File: config.mk
export PLATFORM = asap7
export DESIGN_NAME = array_32_port_ctrl
export DESIGN_NICKNAME = d
export VERILOG_FILES = /design/src/rtl/array_32_port_ctrl.sv
export SDC_FILE = /design/constraint.sdc
export NUM_CORES = 1
export LEC_CHECK = 0
export ABC_AREA = 0
export BUFFER_PORTS_ARGS = -buffer_cell BUFx2_ASAP7_75t_R
export CORE_MARGIN = 2.5
export CORE_UTILIZATION = 30
export CORNER = WC
export CTS_CLUSTER_DIAMETER = 10
export DETAILED_ROUTE_END_ITERATION = 8
export GPL_ROUTABILITY_DRIVEN = 0
export PLACE_DENSITY = 0.87
export SLEW_MARGIN = 10
export SYNTH_ARGS = -nofsm -noshare
export SYNTH_HDL_FRONTEND = slang
export SYNTH_SLANG_ARGS = --single-unit
File: constraint.sdc
# times in ps, capacitances in fF
create_clock -name clock -period 640 [get_ports clock]
set_input_delay 32 -clock clock [delete_from_list [all_inputs] [get_ports clock]]
set_output_delay 32 -clock clock [all_outputs]
set_load 0.5 [all_outputs]
File: src/rtl/array_32_port_ctrl.sv
// -----------------------------------------------------------------------------
// array_32_port_ctrl
//
// Sequencer and arbiter for a single-port DEPTH x DATA_W masked SRAM
// (one RW port, MASK_W write-enable bits, one per DATA_W/MASK_W-bit granule).
//
// After reset the block sweeps every entry to INIT_VAL, one write per cycle.
// Once the sweep completes it shares the RW port between a write requester
// and a read requester, granting at most one of them per cycle with
// round-robin arbitration on conflicts. Read data comes back as a single
// cycle pulse on resp_valid/resp_data the cycle after the read is granted.
//
// Ports
//   clock       in   1       sole clock, all state on posedge
//   reset       in   1       synchronous, active-high
//   init_done   out  1       1 once the init sweep has completed
//   w_valid     in   1       write request
//   w_ready     out  1       write accepted when w_valid && w_ready
//   w_addr      in   ADDR_W  write address
//   w_mask      in   MASK_W  per-granule write enable
//   w_data      in   DATA_W  write data
//   r_valid     in   1       read request
//   r_ready     out  1       read accepted when r_valid && r_ready
//   r_addr      in   ADDR_W  read address
//   resp_valid  out  1       read data valid, one pulse per accepted read
//   resp_data   out  DATA_W  read data (don't-care when resp_valid=0)
//   mem_en      out  1       SRAM enable
//   mem_wmode   out  1       SRAM 1=write, 0=read
//   mem_addr    out  ADDR_W  SRAM address
//   mem_wmask   out  MASK_W  SRAM write mask
//   mem_wdata   out  DATA_W  SRAM write data
//   mem_rdata   in   DATA_W  SRAM read data, valid the cycle after a read
//   state_dbg   out  1       controller state: 0=INIT sweep, 1=RUN
//
// Handshake: a transfer happens in every cycle where valid && ready are both
// high. ready is a combinational function of the valids and the arbitration
// state; a requester must hold its valid (and payload) stable until accepted
// and must never make valid depend on ready. The response channel has no
// ready: responses cannot be back-pressured.
// -----------------------------------------------------------------------------
module array_32_port_ctrl #(
  parameter int ADDR_W = 8,
  parameter int DEPTH  = 2 ** ADDR_W,
  parameter int DATA_W = 36,
  parameter int MASK_W = 6,
  parameter logic [DATA_W-1:0] INIT_VAL = '0
) (
  input  logic              clock,
  input  logic              reset,
  output logic              init_done,
  input  logic              w_valid,
  output logic              w_ready,
  input  logic [ADDR_W-1:0] w_addr,
  input  logic [MASK_W-1:0] w_mask,
  input  logic [DATA_W-1:0] w_data,
  input  logic              r_valid,
  output logic              r_ready,
  input  logic [ADDR_W-1:0] r_addr,
  output logic              resp_valid,
  output logic [DATA_W-1:0] resp_data,
  output logic              mem_en,
  output logic              mem_wmode,
  output logic [ADDR_W-1:0] mem_addr,
  output logic [MASK_W-1:0] mem_wmask,
  output logic [DATA_W-1:0] mem_wdata,
  input  logic [DATA_W-1:0] mem_rdata,
  output logic              state_dbg
);

  typedef enum logic {
    ST_INIT = 1'b0,
    ST_RUN  = 1'b1
  } state_t;

  // Which side won the most recent conflict. The other side wins the next one.
  typedef enum logic {
    SIDE_READ  = 1'b0,
    SIDE_WRITE = 1'b1
  } side_t;

  localparam logic [ADDR_W-1:0] LAST_ADDR = ADDR_W'(DEPTH - 1);

  state_t            state, state_nxt;
  side_t             rr_last, rr_nxt;
  logic [ADDR_W-1:0] cnt, cnt_nxt;
  logic              grant_w, grant_r;

  // ---------------------------------------------------------------------------
  // State registers
  // ---------------------------------------------------------------------------
  always_ff @(posedge clock) begin
    if (reset) begin
      state      <= ST_INIT;
      cnt        <= '0;
      rr_last    <= SIDE_WRITE;   // read is favoured at the first conflict
      resp_valid <= 1'b0;
    end else begin
      state      <= state_nxt;
      cnt        <= cnt_nxt;
      rr_last    <= rr_nxt;
      // SRAM read data lands one cycle after the read enable.
      resp_valid <= grant_r;
    end
  end

  // ---------------------------------------------------------------------------
  // Next state, arbitration and SRAM port drive
  // ---------------------------------------------------------------------------
  always_comb begin
    state_nxt = state;
    cnt_nxt   = cnt;
    rr_nxt    = rr_last;
    grant_w   = 1'b0;
    grant_r   = 1'b0;
    mem_en    = 1'b0;
    mem_wmode = 1'b0;
    mem_addr  = '0;
    mem_wmask = '0;
    mem_wdata = '0;

    unique case (state)
      ST_INIT: begin
        // Full-mask write of INIT_VAL to the entry under the sweep counter.
        mem_en    = 1'b1;
        mem_wmode = 1'b1;
        mem_addr  = cnt;
        mem_wmask = '1;
        mem_wdata = INIT_VAL;
        if (cnt == LAST_ADDR) begin
          cnt_nxt   = '0;
          state_nxt = ST_RUN;
        end else begin
          cnt_nxt = cnt + ADDR_W'(1);
        end
      end

      ST_RUN: begin
        if (w_valid && r_valid) begin
          // Conflict: alternate, and remember who won.
          if (rr_last == SIDE_WRITE) begin
            grant_r = 1'b1;
            rr_nxt  = SIDE_READ;
          end else begin
            grant_w = 1'b1;
            rr_nxt  = SIDE_WRITE;
          end
        end else begin
          grant_w = w_valid;
          grant_r = r_valid;
        end

        if (grant_w) begin
          // A zero mask still consumes the port; the array is left unchanged.
          mem_en    = 1'b1;
          mem_wmode = 1'b1;
          mem_addr  = w_addr;
          mem_wmask = w_mask;
          mem_wdata = w_data;
        end else if (grant_r) begin
          mem_en    = 1'b1;
          mem_wmode = 1'b0;
          mem_addr  = r_addr;
        end
      end

      default: begin
        state_nxt = ST_INIT;
        cnt_nxt   = '0;
      end
    endcase
  end

  // ---------------------------------------------------------------------------
  // Outputs
  // ---------------------------------------------------------------------------
  assign w_ready   = grant_w;
  assign r_ready   = grant_r;
  assign init_done = (state == ST_RUN);
  assign resp_data = mem_rdata;
  assign state_dbg = state;

endmodule

# == Word-level counts from Yosys, hierarchy flattened ==
# Cells that the tools add are included.
# totals
register_bits,11
inputBits,98
wordCells,32
# classes
n_addsub,1
n_eq_ne,1
n_mux,23
bitwise,1
n_reduce_logical,2
# op_table
cell,count
36-bit case mux with 2 select lines,1
36-bit two-way mux,1
8-bit two-way mux,3
8-bit case mux with 2 select lines,1
1-bit two-way mux,13
6-bit case mux with 2 select lines,1
8-bit by 1-bit adder with 8-bit output (second input constant),1
8-bit == test (second input constant),1
6-bit two-way mux,1
1-bit case mux with 2 select lines,2
2-bit AND reduction,1
1-bit logical AND,1
1-bit inverter,1

# == Longest topological paths before layout ==
# Gate-level depths: netlist (run 1).
# depth
ltp_word,6
ltp_mapped,6

# == Least setup slack after synthesis (run 1) ==
# No wires, ideal clock.
# synth_path
path_kind,reg2reg
from,register cnt[3]
to,register cnt[6]
setup_ps,27.9
arrival_ps,277.3
required_time_ps,612.1
path_slack_ps,334.8
path_stages_with_launch,5
path_cell_list,DFFHQNx1 > OR3x1 > OR5x1 > XNOR2x1 > AND2x4
# synth_between
elab_chain_cells,2
# synth_rtl
element,line_no,source
start: declaration,85,"logic [ADDR_W-1:0] cnt, cnt_nxt;"
start signal: assignment,99,cnt <= cnt_nxt;
8-bit by 1-bit adder with 8-bit output / 8-bit == test (equally long branches),"133, 129",
8-bit two-way mux (*),129,if (cnt == LAST_ADDR) begin
# Mark *: on every way between the ends. The rest lies on a longest branch, timed or not.
# A chain may end at the register's enable or synchronous reset.

# == Worst setup path after layout (run 1) ==
# layout_path
from,"register state, in the netlist init_done"
to,output mem_wdata[32]
# layout_between
elab_chain_cells,2
# layout_rtl
element,line_no,source
start: declaration,83,"state_t state, state_nxt;"
start signal: assignment,98,state <= state_nxt;
1-bit inverter,-,
36-bit case mux with 2 select lines (*),121,unique case (state)
end: declaration,65,"output logic [DATA_W-1:0] mem_wdata,"
# Marks and branches as above.

==> results of run 1 <==
## cells in the mapped netlist
master    number
OR5x1          2
BUFx3          2
INVx1         12
OR4x1          1
OR3x1          4
OR2x2          1
OA211x2        1
OA21x2         6
AND2x4         1
AND2x2        39
XNOR2x1        2
AND3x1         6
BUFx4f         1
BUFx2         40
AO21x1         2
OAI21x1        2
AO222x2        8
NAND2x1        4
BUFx6f         3
XNOR2x2        2
INVx2          1
DFFHQNx1      11
OR5x2          1
AOI21x1        2
## worst max-delay path, stage by stage (launching register included)
cell and delay [ps]:
DFFHQNx1 92, INVx2 39, AND3x1 96, BUFx2 110, AND2x2 55, BUFx2 27
## power groups by stage
stage	logic [mW]	clock network [mW]	registers, mW
3_3_place_gp	0.00759	0	0.0175
4_1_cts	0.00778	0.0104	0.0169
5_1_grt	0.00812	0.0111	0.0169
2_1_floorplan	0.00470	0	0.0174
3_5_place_dp	0.00768	0	0.0175
6_report	0.00770	0.0103	0.0169
## layer usage
metal  share of wire (%)  vias up
M1                     -      625
M2                    29      706
M3                    33      147
M4                    17      123
M5                    20       16
M6                   1.0        0
M7                     0        -
## sequential cells by signal, summed over array words and instances (netlist names)
signal      count
cnt             8
init_done       1
resp_valid      1
rr_last         1
## how the worst min path moves through the flow
stage               slack [ps]  depth (start not counted)   endpoint   from
floorplan                   23                          1     cnt[7]  reset
global placement            55                          2  init_done  reset
detailed placement          56                          2     cnt[7]  reset
CTS                          9                          3     cnt[7]  reset
global route                 7                          3     cnt[7]  reset
finish                      10                          3     cnt[7]  reset
## cells by family (layout without fill, tap and decap cells)
group	after synthesis	count (layout)
AND/OR/NAND/NOR	59	59
flip-flops	11	11
XOR/XNOR	4	4
buffers and inverters	59	138
AO/OA/AOI/OAI	21	21
## layout make-up
type | instances | area share [%]
inverters | 13 | 2.51
clock buffers | 4 | 1.26
flip-flops and latches | 11 | 13.8
multi-input cells | 84 | 37.8
well taps | 52 | 6.54
repair buffers | 121 | 38.0
## timing repair
| item | in CTS | in global routing |
|---|---|---|
| endpoints found under the hold margin | 2 | 0 |
| setup buffers | 0 | 0 |
| hold buffers | 1 | 0 |
==> metrics, run 1 <==
outcome finished clean; fin crit share 80.2%; nature of the critical path endpoint output pin; I/O pins 191; grt ovf 0; clk buf depth 2; setup TNS 0 ps; vias in the first global route 1609; vias 1617; syn_nets 252; Worst-Skew Late Latency ~60 ps; Seq pwr share 48.5%; # clock sinks 11; drt total wl 670 um; final hold violations 0; most common library cell in the layout ignoring fill and taps BUFx2; Row Count 26; Post-Place Setup Slack between 150 and 200 ps; post-synthesis compound-gate area fraction 17.1%; Syn. warnings 1; synthesized instance count 154; # H-tree levels 1; I/O Buffers 118; CTS Buf Count 3; top cells by area, synth AND2x2, DFFHQNx1, BUFx2; Internal Pwr Total 0.0264 mW; adder-cell share of the synthesized area 0%; grt M3 use under 10%; simple-gate share of the synthesized area roughly a third; CTS tree built; Setup CP Type flip-flop to output pin; first-pass GRT wire length 929 um; synthesis-to-layout area growth 43.1%; Switching Share 23.1%; Yosys top cell by area AND2x2; GRT M4 Usage 4.00%; DR WL M4 around 110 um; final worst slack 127 ps; Design Power 0.0349 mW; crit path from init_done; RSZ-0062 raised after global routing false; critical path capture point mem_wdata[32]; CTS resizes 0; core box area 51.2 sq um; data required time of the worst path about 600 ps; die height 12.4 um; post-synthesis cell type count 24; CP Data Arrival Time about 480 ps; post-synthesis xor/xnor area fraction 4.14%; Storage cell area 3.21 sq um; DRC 0; starting density of the core 31.7%; share of post-route cells with drive strength above 1 79.4%; leakage 399 nW; Seq/Total Area, Yosys 19.8%; Post-Synthesis Cell Area 16.2 sq um; Setup Viol. Count Final 0; DR iter-0 viols 26; remaining antenna violation count after routing 0; Cells after DPL between 200 and 300; drt first pass iters 2; aggregate global-route resource usage 5.01%; fin nets 332; Clk network pwr share 29.4%; Most Crowded Layer GR M2; DIE WIDTH about 12 um; hold slack between 9 and 10 ps; M3 wire length ~220 um; Non-Filler Instances between 200 and 300; fillers between 200 and 300; hold crit path type primary input to flip-flop; largest family of logic cells by synthesized area simple AND/OR/NAND/NOR gates; Max-cap violations 0; R2R Setup Slk 318 ps; Slew Limit Fails 0; Via density 5.67; Worst Reg-to-Reg Cells 4; actual slew at the worst max-slew pin 142 ps; combinational share of power 22.1%; largest net degree at the start of global routing 33; fmax between 1500 and 2000 MHz; #FFs+latches synth 11; Design Area, Final 23.2 sq um; Setup crit start kind flip-flop; Slew Limit Headroom between 50% and 60%; Antenna Diode Count 0; area of the multi-input gates 8.78 sq um; Synth top area share 21.0%; Avg Cell Area, Syn roughly 0.11 sq um; M2 WL 192 um; Root Driver BUFx2; fin util 45.3%; placed cell areas about 23 sq um; most frequent cells in the layout BUFx2, AND2x2, INVx1; crit path max fanout 32; Worst VDD drop 0.510 mV; pwr dens 1500 nW/um^2; Psw 0.00807 mW; wire per inst 2.35 um; Tmin final 513 ps; die area 153 sq um; reg2reg end init_done; worst r2r src cnt[3]; grt M2 use 7.73%; Layout Skew around 3.8 ps; DP HPWL 611 um; clock-pin slew on the worst setup and hold paths 32 ps
No activity file was read; power rests on OpenSTA's default activity.
==> inputs of run 2 (changes only) <==
--- a/config.mk
+++ b/config.mk
@@ -5,7 +5,7 @@
 export SDC_FILE = /design/constraint.sdc
 export NUM_CORES = 1
 export LEC_CHECK = 0
-export ABC_AREA = 0
+export ABC_AREA = 1
 export BUFFER_PORTS_ARGS = -buffer_cell BUFx2_ASAP7_75t_R
 export CORE_MARGIN = 2.5
 export CORE_UTILIZATION = 30
@@ -13,7 +13,7 @@
 export CTS_CLUSTER_DIAMETER = 10
 export DETAILED_ROUTE_END_ITERATION = 8
 export GPL_ROUTABILITY_DRIVEN = 0
-export PLACE_DENSITY = 0.87
+export PLACE_DENSITY = 0.82
 export SLEW_MARGIN = 10
 export SYNTH_ARGS = -nofsm -noshare
 export SYNTH_HDL_FRONTEND = slang
==> constraint.sdc (replaced) <==
# times in ps, capacitances in fF
create_clock -name clock -period 490 [get_ports clock]
set_input_delay 24.5 -clock clock [delete_from_list [all_inputs] [get_ports clock]]
set_output_delay 24.5 -clock clock [all_outputs]
set_load 0.5 [all_outputs]
==> metrics, run 2 <==
outcome finished clean; vias in the first global route 1777; critical path capture point mem_addr[0]; Design Area, Final 26.7 sq um; most used cell, CP BUFx2; hold slack 6.38 ps; final hold violations 0; Slew Limit Fails 0; Antenna Diode Count 0; CP max stage delay roughly 110 ps; Crit path depth 6; fin nets 369; crit path max fanout 8; Setup CP Type flip-flop to output pin; Setup Viol. Count Final 0; DR WL M4 127 um; syn_nets ~290; Root Driver BUFx2; DP HPWL 636 um; hold crit path type primary input to flip-flop; Cells after DPL 319; Max-cap violations 0; Post-Synthesis Cell Area 19.2 sq um; Worst-Skew Late Latency ~60 ps; Async SR Flop Fraction 0%; fin crit share 91.3%; Worst Reg-to-Reg Cells 6; CTS tree built; share of post-route cells with drive strength above 1 65.2%; CP Data Arrival Time between 400 and 500 ps; clock-pin slew on the worst setup and hold paths 32 ps; # H-tree levels 1; I/O Buffers roughly 120; first-pass GRT wire length roughly 980 um; RSZ-0062 raised after global routing false; Syn. warnings 1; die height about 13 um; # clock sinks 11; data required time of the worst path 466 ps; Non-Filler Instances ~330; DRC 0; vias 1792; wire per inst 2.12 um; placed cell areas 25.8 sq um; postcts setup bufs 0; clk buf depth 2; Most flops, register cnt; starting density of the core 32.1%; aggregate global-route resource usage 4.75%; Tmin final 448 ps; CP top delay family buffers and inverters; Worst VDD drop 0.565 mV; fmax ~2200 MHz; slowest CP cell DFFHQNx1; most common library cell in the layout ignoring fill and taps BUFx2; drt first pass iters 4; leakage 437 nW; M3 wire length about 240 um; most frequent cells in the layout BUFx2, AND2x2, NOR2x1; Row Count 28; Avg Cell Area, Syn approximately 0.10 sq um; core box area 60.0 sq um; pwr dens 1780 nW/um^2; I/O pins 191; actual slew at the worst max-slew pin 137 ps; CTS Buf Count 3; DIE WIDTH between 10 and 15 um; synthesis-to-layout area growth 38.5%; #FFs+latches synth 11; drt total wl 690 um; setup TNS 0 ps; max reg flops 8; Synth Flop Type DFFHQNx1; Synth top cells by count AND2x2, BUFx2, NOR2x1; worst r2r src init_done; remaining antenna violation count after routing 0; Setup crit start kind flip-flop; die area 169 sq um; Seq/Total Area, Yosys 16.7%; largest net degree at the start of global routing 46; CP Cell Sequence INVx1 -> BUFx2 -> NOR2x1 -> AOI21x1 -> NAND2x1 -> BUFx2; synthesized instance count 187; Layout Skew 4.06 ps; grt ovf 0; M2 WL 203 um; CP Buf/Inv Count 3; Via density 5.50; Yosys top cell by area AND2x2; Design Power 0.0474 mW; reg2reg end cnt[2]; top cells by area, synth AND2x2, DFFHQNx1, BUFx2; post-synthesis cell type count 19; Slew Limit Headroom 57.2%; crit path from init_done; R2R Setup Slk 108 ps; Synth top area share 17.3%; nature of the critical path endpoint output pin; DR iter-0 viols 14
-- run 2: through the flow --
| step | util [%] | setup slack, ps |
|---|---|---|
| global route | 44.4 | 15.3 |
| global placement | 43.0 | 94.8 |
| finish | 44.4 | 42.4 |
| floorplan | - | 186 |
| detailed placement | 43.0 | 87.7 |
| CTS | 43.6 | 14.5 |
-- run 2: worst register-to-register path, stage delays in order, from the launching register on --
cell and delay (ps):
DFFHQNx1 112, INVx1 64, BUFx2 74, NOR2x2 32, NAND2x1 35, OAI21x1 23, AOI21x1 24
-- run 2: area by class of cell --
class                   instances  area [sq um]
well taps                      56          1.63
inverters                      15         0.656
repair buffers                123          9.29
clock buffers                   4         0.292
multi-input cells             117          11.6
fillers                       317          33.4
flip-flops and latches         11          3.21
-- run 2: metal layers --
layer / GRT usage, % / part of all wire, % / vias to the layer above
M2: 7.72 / 29 / 812
M5: 4.39 / 18 / 14
M6: 0.293 / 0.29 / 0
M4: 3.93 / 18 / 126
M3: 7.70 / 34 / 137
M1: - / - / 703
M7: 0 / 0 / -
-- run 2: worst min-delay path by stage --
stage | cells past startpoint | end | start | slack [ps]
floorplan | 1 | init_done | reset | 16
global placement | 0 | resp_data[13] | mem_rdata[13] | 49
detailed placement | 0 | resp_data[13] | mem_rdata[13] | 49
CTS | 3 | init_done | reset | 5
global route | 3 | init_done | reset | 3
finish | 3 | init_done | reset | 6
-- run 2: power breakdown --
group          internal, mW  total (mW)  switching [mW]
Combinational       0.00672      0.0118         0.00466
Clock               0.00642      0.0134         0.00699
Sequential           0.0214      0.0222        0.000756
-- run 2: logic make-up after synthesis --
family | count (synthesis) | synth area share (%)
buf+inv | 59 | 23.3
flops | 11 | 16.7
compound gates | 28 | 16.1
simple gates | 89 | 43.9
-- run 2: timing repair --
item / 4_1_cts / 5_1_grt
endpoints found under the setup margin: 0 / 2
hold buffers: 1 / 0
hold endpoints to repair: 2 / 0
resized for setup: 0 / 1
==> inputs of run 3 (changes only) <==
==> constraint.sdc (replaced) <==
# times in ps, capacitances in fF
create_clock -name clock -period 460 [get_ports clock]
set_input_delay 23 -clock clock [delete_from_list [all_inputs] [get_ports clock]]
set_output_delay 23 -clock clock [all_outputs]
set_load 0.5 [all_outputs]
==> metrics, run 3 (synthesis results as in run 2) <==
outcome finished clean; Worst Hold Launch reset; fin crit share 89.6%; DR WL M4 128 um; Root Driver BUFx2; Non-Filler Instances 326; Max-cap violations 0; Slew Limit Fails 0; DP HPWL 637 um; # H-tree levels 1; Setup Viol. Count Final 0; CP Cell Sequence BUFx2 -> NOR2x2 -> BUFx3 -> NAND2x2 -> NAND2x2 -> BUFx2; Setup CP Type flip-flop to output pin; DRC 0; die height 13.0 um; Antenna Diode Count 0; actual slew at the worst max-slew pin 151 ps; core box area 60.0 sq um; I/O Buffers about 120; Layout Skew 3.75 ps; clk buf depth 2; drt first pass iters 4; drt total wl between 600 and 700 um; largest net degree at the start of global routing 30; Worst Hold Depth 3; wire per inst 2.08 um; pwr dens between 1500 and 2000 nW/um^2; max reg flops 8; CTS Buf Count 3; Post-Place Setup Slack around 110 ps; Setup crit start kind flip-flop; most common library cell in the layout ignoring fill and taps BUFx2; Via density around 5.4; M2 WL 202 um; # clock sinks 11; die area ~170 sq um; Row Count 28; first-pass GRT wire length 960 um; vias in the first global route 1685; reg2reg end cnt[5]; final worst slack 47.6 ps; Most flops, register cnt; RSZ-0062 raised after global routing false; final hold violations 0; crit path max fanout 29; CP top delay family buffers and inverters; share of post-route cells with drive strength above 1 64.8%; aggregate global-route resource usage 4.65%; data required time of the worst path 437 ps; R2R Setup Slk 111 ps; Worst VDD drop 0.499 mV; worst r2r src init_done; vias 1757; Tmin final 412 ps; M3 wire length 208 um; CP Data Arrival Time 389 ps; CP max stage delay 83 ps; synthesis-to-layout area growth 36.9%; I/O pins about 190; slowest CP cell DFFHQNx1; nature of the critical path endpoint output pin; Slew Limit Headroom about 53%; fmax 2430 MHz; starting density of the core around a third; remaining antenna violation count after routing 0; postcts setup bufs 0; CP Buf/Inv Count 3; hold crit path type primary input to flip-flop; DIE WIDTH 13.0 um; Hold Crit Endpoint init_done; leakage 418 nW; grt ovf 0; CTS tree built; clock-pin slew on the worst setup and hold paths roughly 30 ps; setup TNS 0 ps; Worst-Skew Late Latency about 59 ps; Cells after DPL 321; Worst Reg-to-Reg Cells 6; fillers 321; most frequent cells in the layout BUFx2, AND2x2, NOR2x1; fin nets between 300 and 400; DR iter-0 viols 10
## run 3: cell count changes in the layout (fill, tap and decap cells not counted)
cell,previous run,this run
BUFx12,2,0
AND3x1,2,3
BUFx3,0,2
AND3x2,1,0
## run 3: worst max-delay path by stage
stage	start	end	depth (start not counted)
after floorplan	init_done	cnt[2]	6
after global placement	init_done	cnt[5]	6
after detailed placement	init_done	cnt[5]	6
after CTS	init_done	mem_addr[5]	6
after global routing	init_done	mem_addr[1]	6
final	init_done	mem_addr[5]	6
## run 3: final cells by class
class	count	area (sq um)	share of cell area, %
clock buffer	4	0.292	1.11
inverter	15	0.656	2.49
multi-input combinational	117	11.6	43.9
sequential	11	3.21	12.2
tap	56	1.63	6.20
timing repair buffer	123	9.00	34.1
## run 3: worst min-delay path, cell delays in order
cell	delay [ps]
BUFx2	19
BUFx2	30
AOI21x1	14
## run 3: layer usage
metal  GRT usage (%)  vias to the layer above  share of wire [%]
M1                 -                      703                  -
M2              7.99                      759                 30
M3              6.74                      154                 31
M4              3.65                      125                 19
M5              5.07                       16                 20
M6             0.293                        0               0.29
M7                 0                        -                  0
## run 3: timing repair
item	in CTS	in global routing
hold buffers	1	0
resized for setup	0	0
endpoints found under the hold margin	2	0
## run 3: power breakdown
group	internal [mW]	switching (mW)	leakage, nW
Clock	0.00684	0.00711	3.77
Combinational	0.00715	0.00492	385
Sequential	0.0228	0.000779	29.3
Total	0.0368	0.0128	418
## run 3: through the flow
| step | total power, mW | hold WS, ps | area, sq um | util, % |
|---|---|---|---|---|
| floorplan | 0.0321 | 14.3 | 19.2 | - |
| global placement | 0.0367 | 46.0 | 26.0 | 43.3 |
| detailed placement | 0.0369 | 46.0 | 26.0 | 43.3 |
| CTS | 0.0504 | 3.90 | 26.3 | 43.9 |
| global route | 0.0519 | 3.04 | 26.3 | 43.9 |
| finish | 0.0500 | 4.66 | 26.3 | 43.9 |
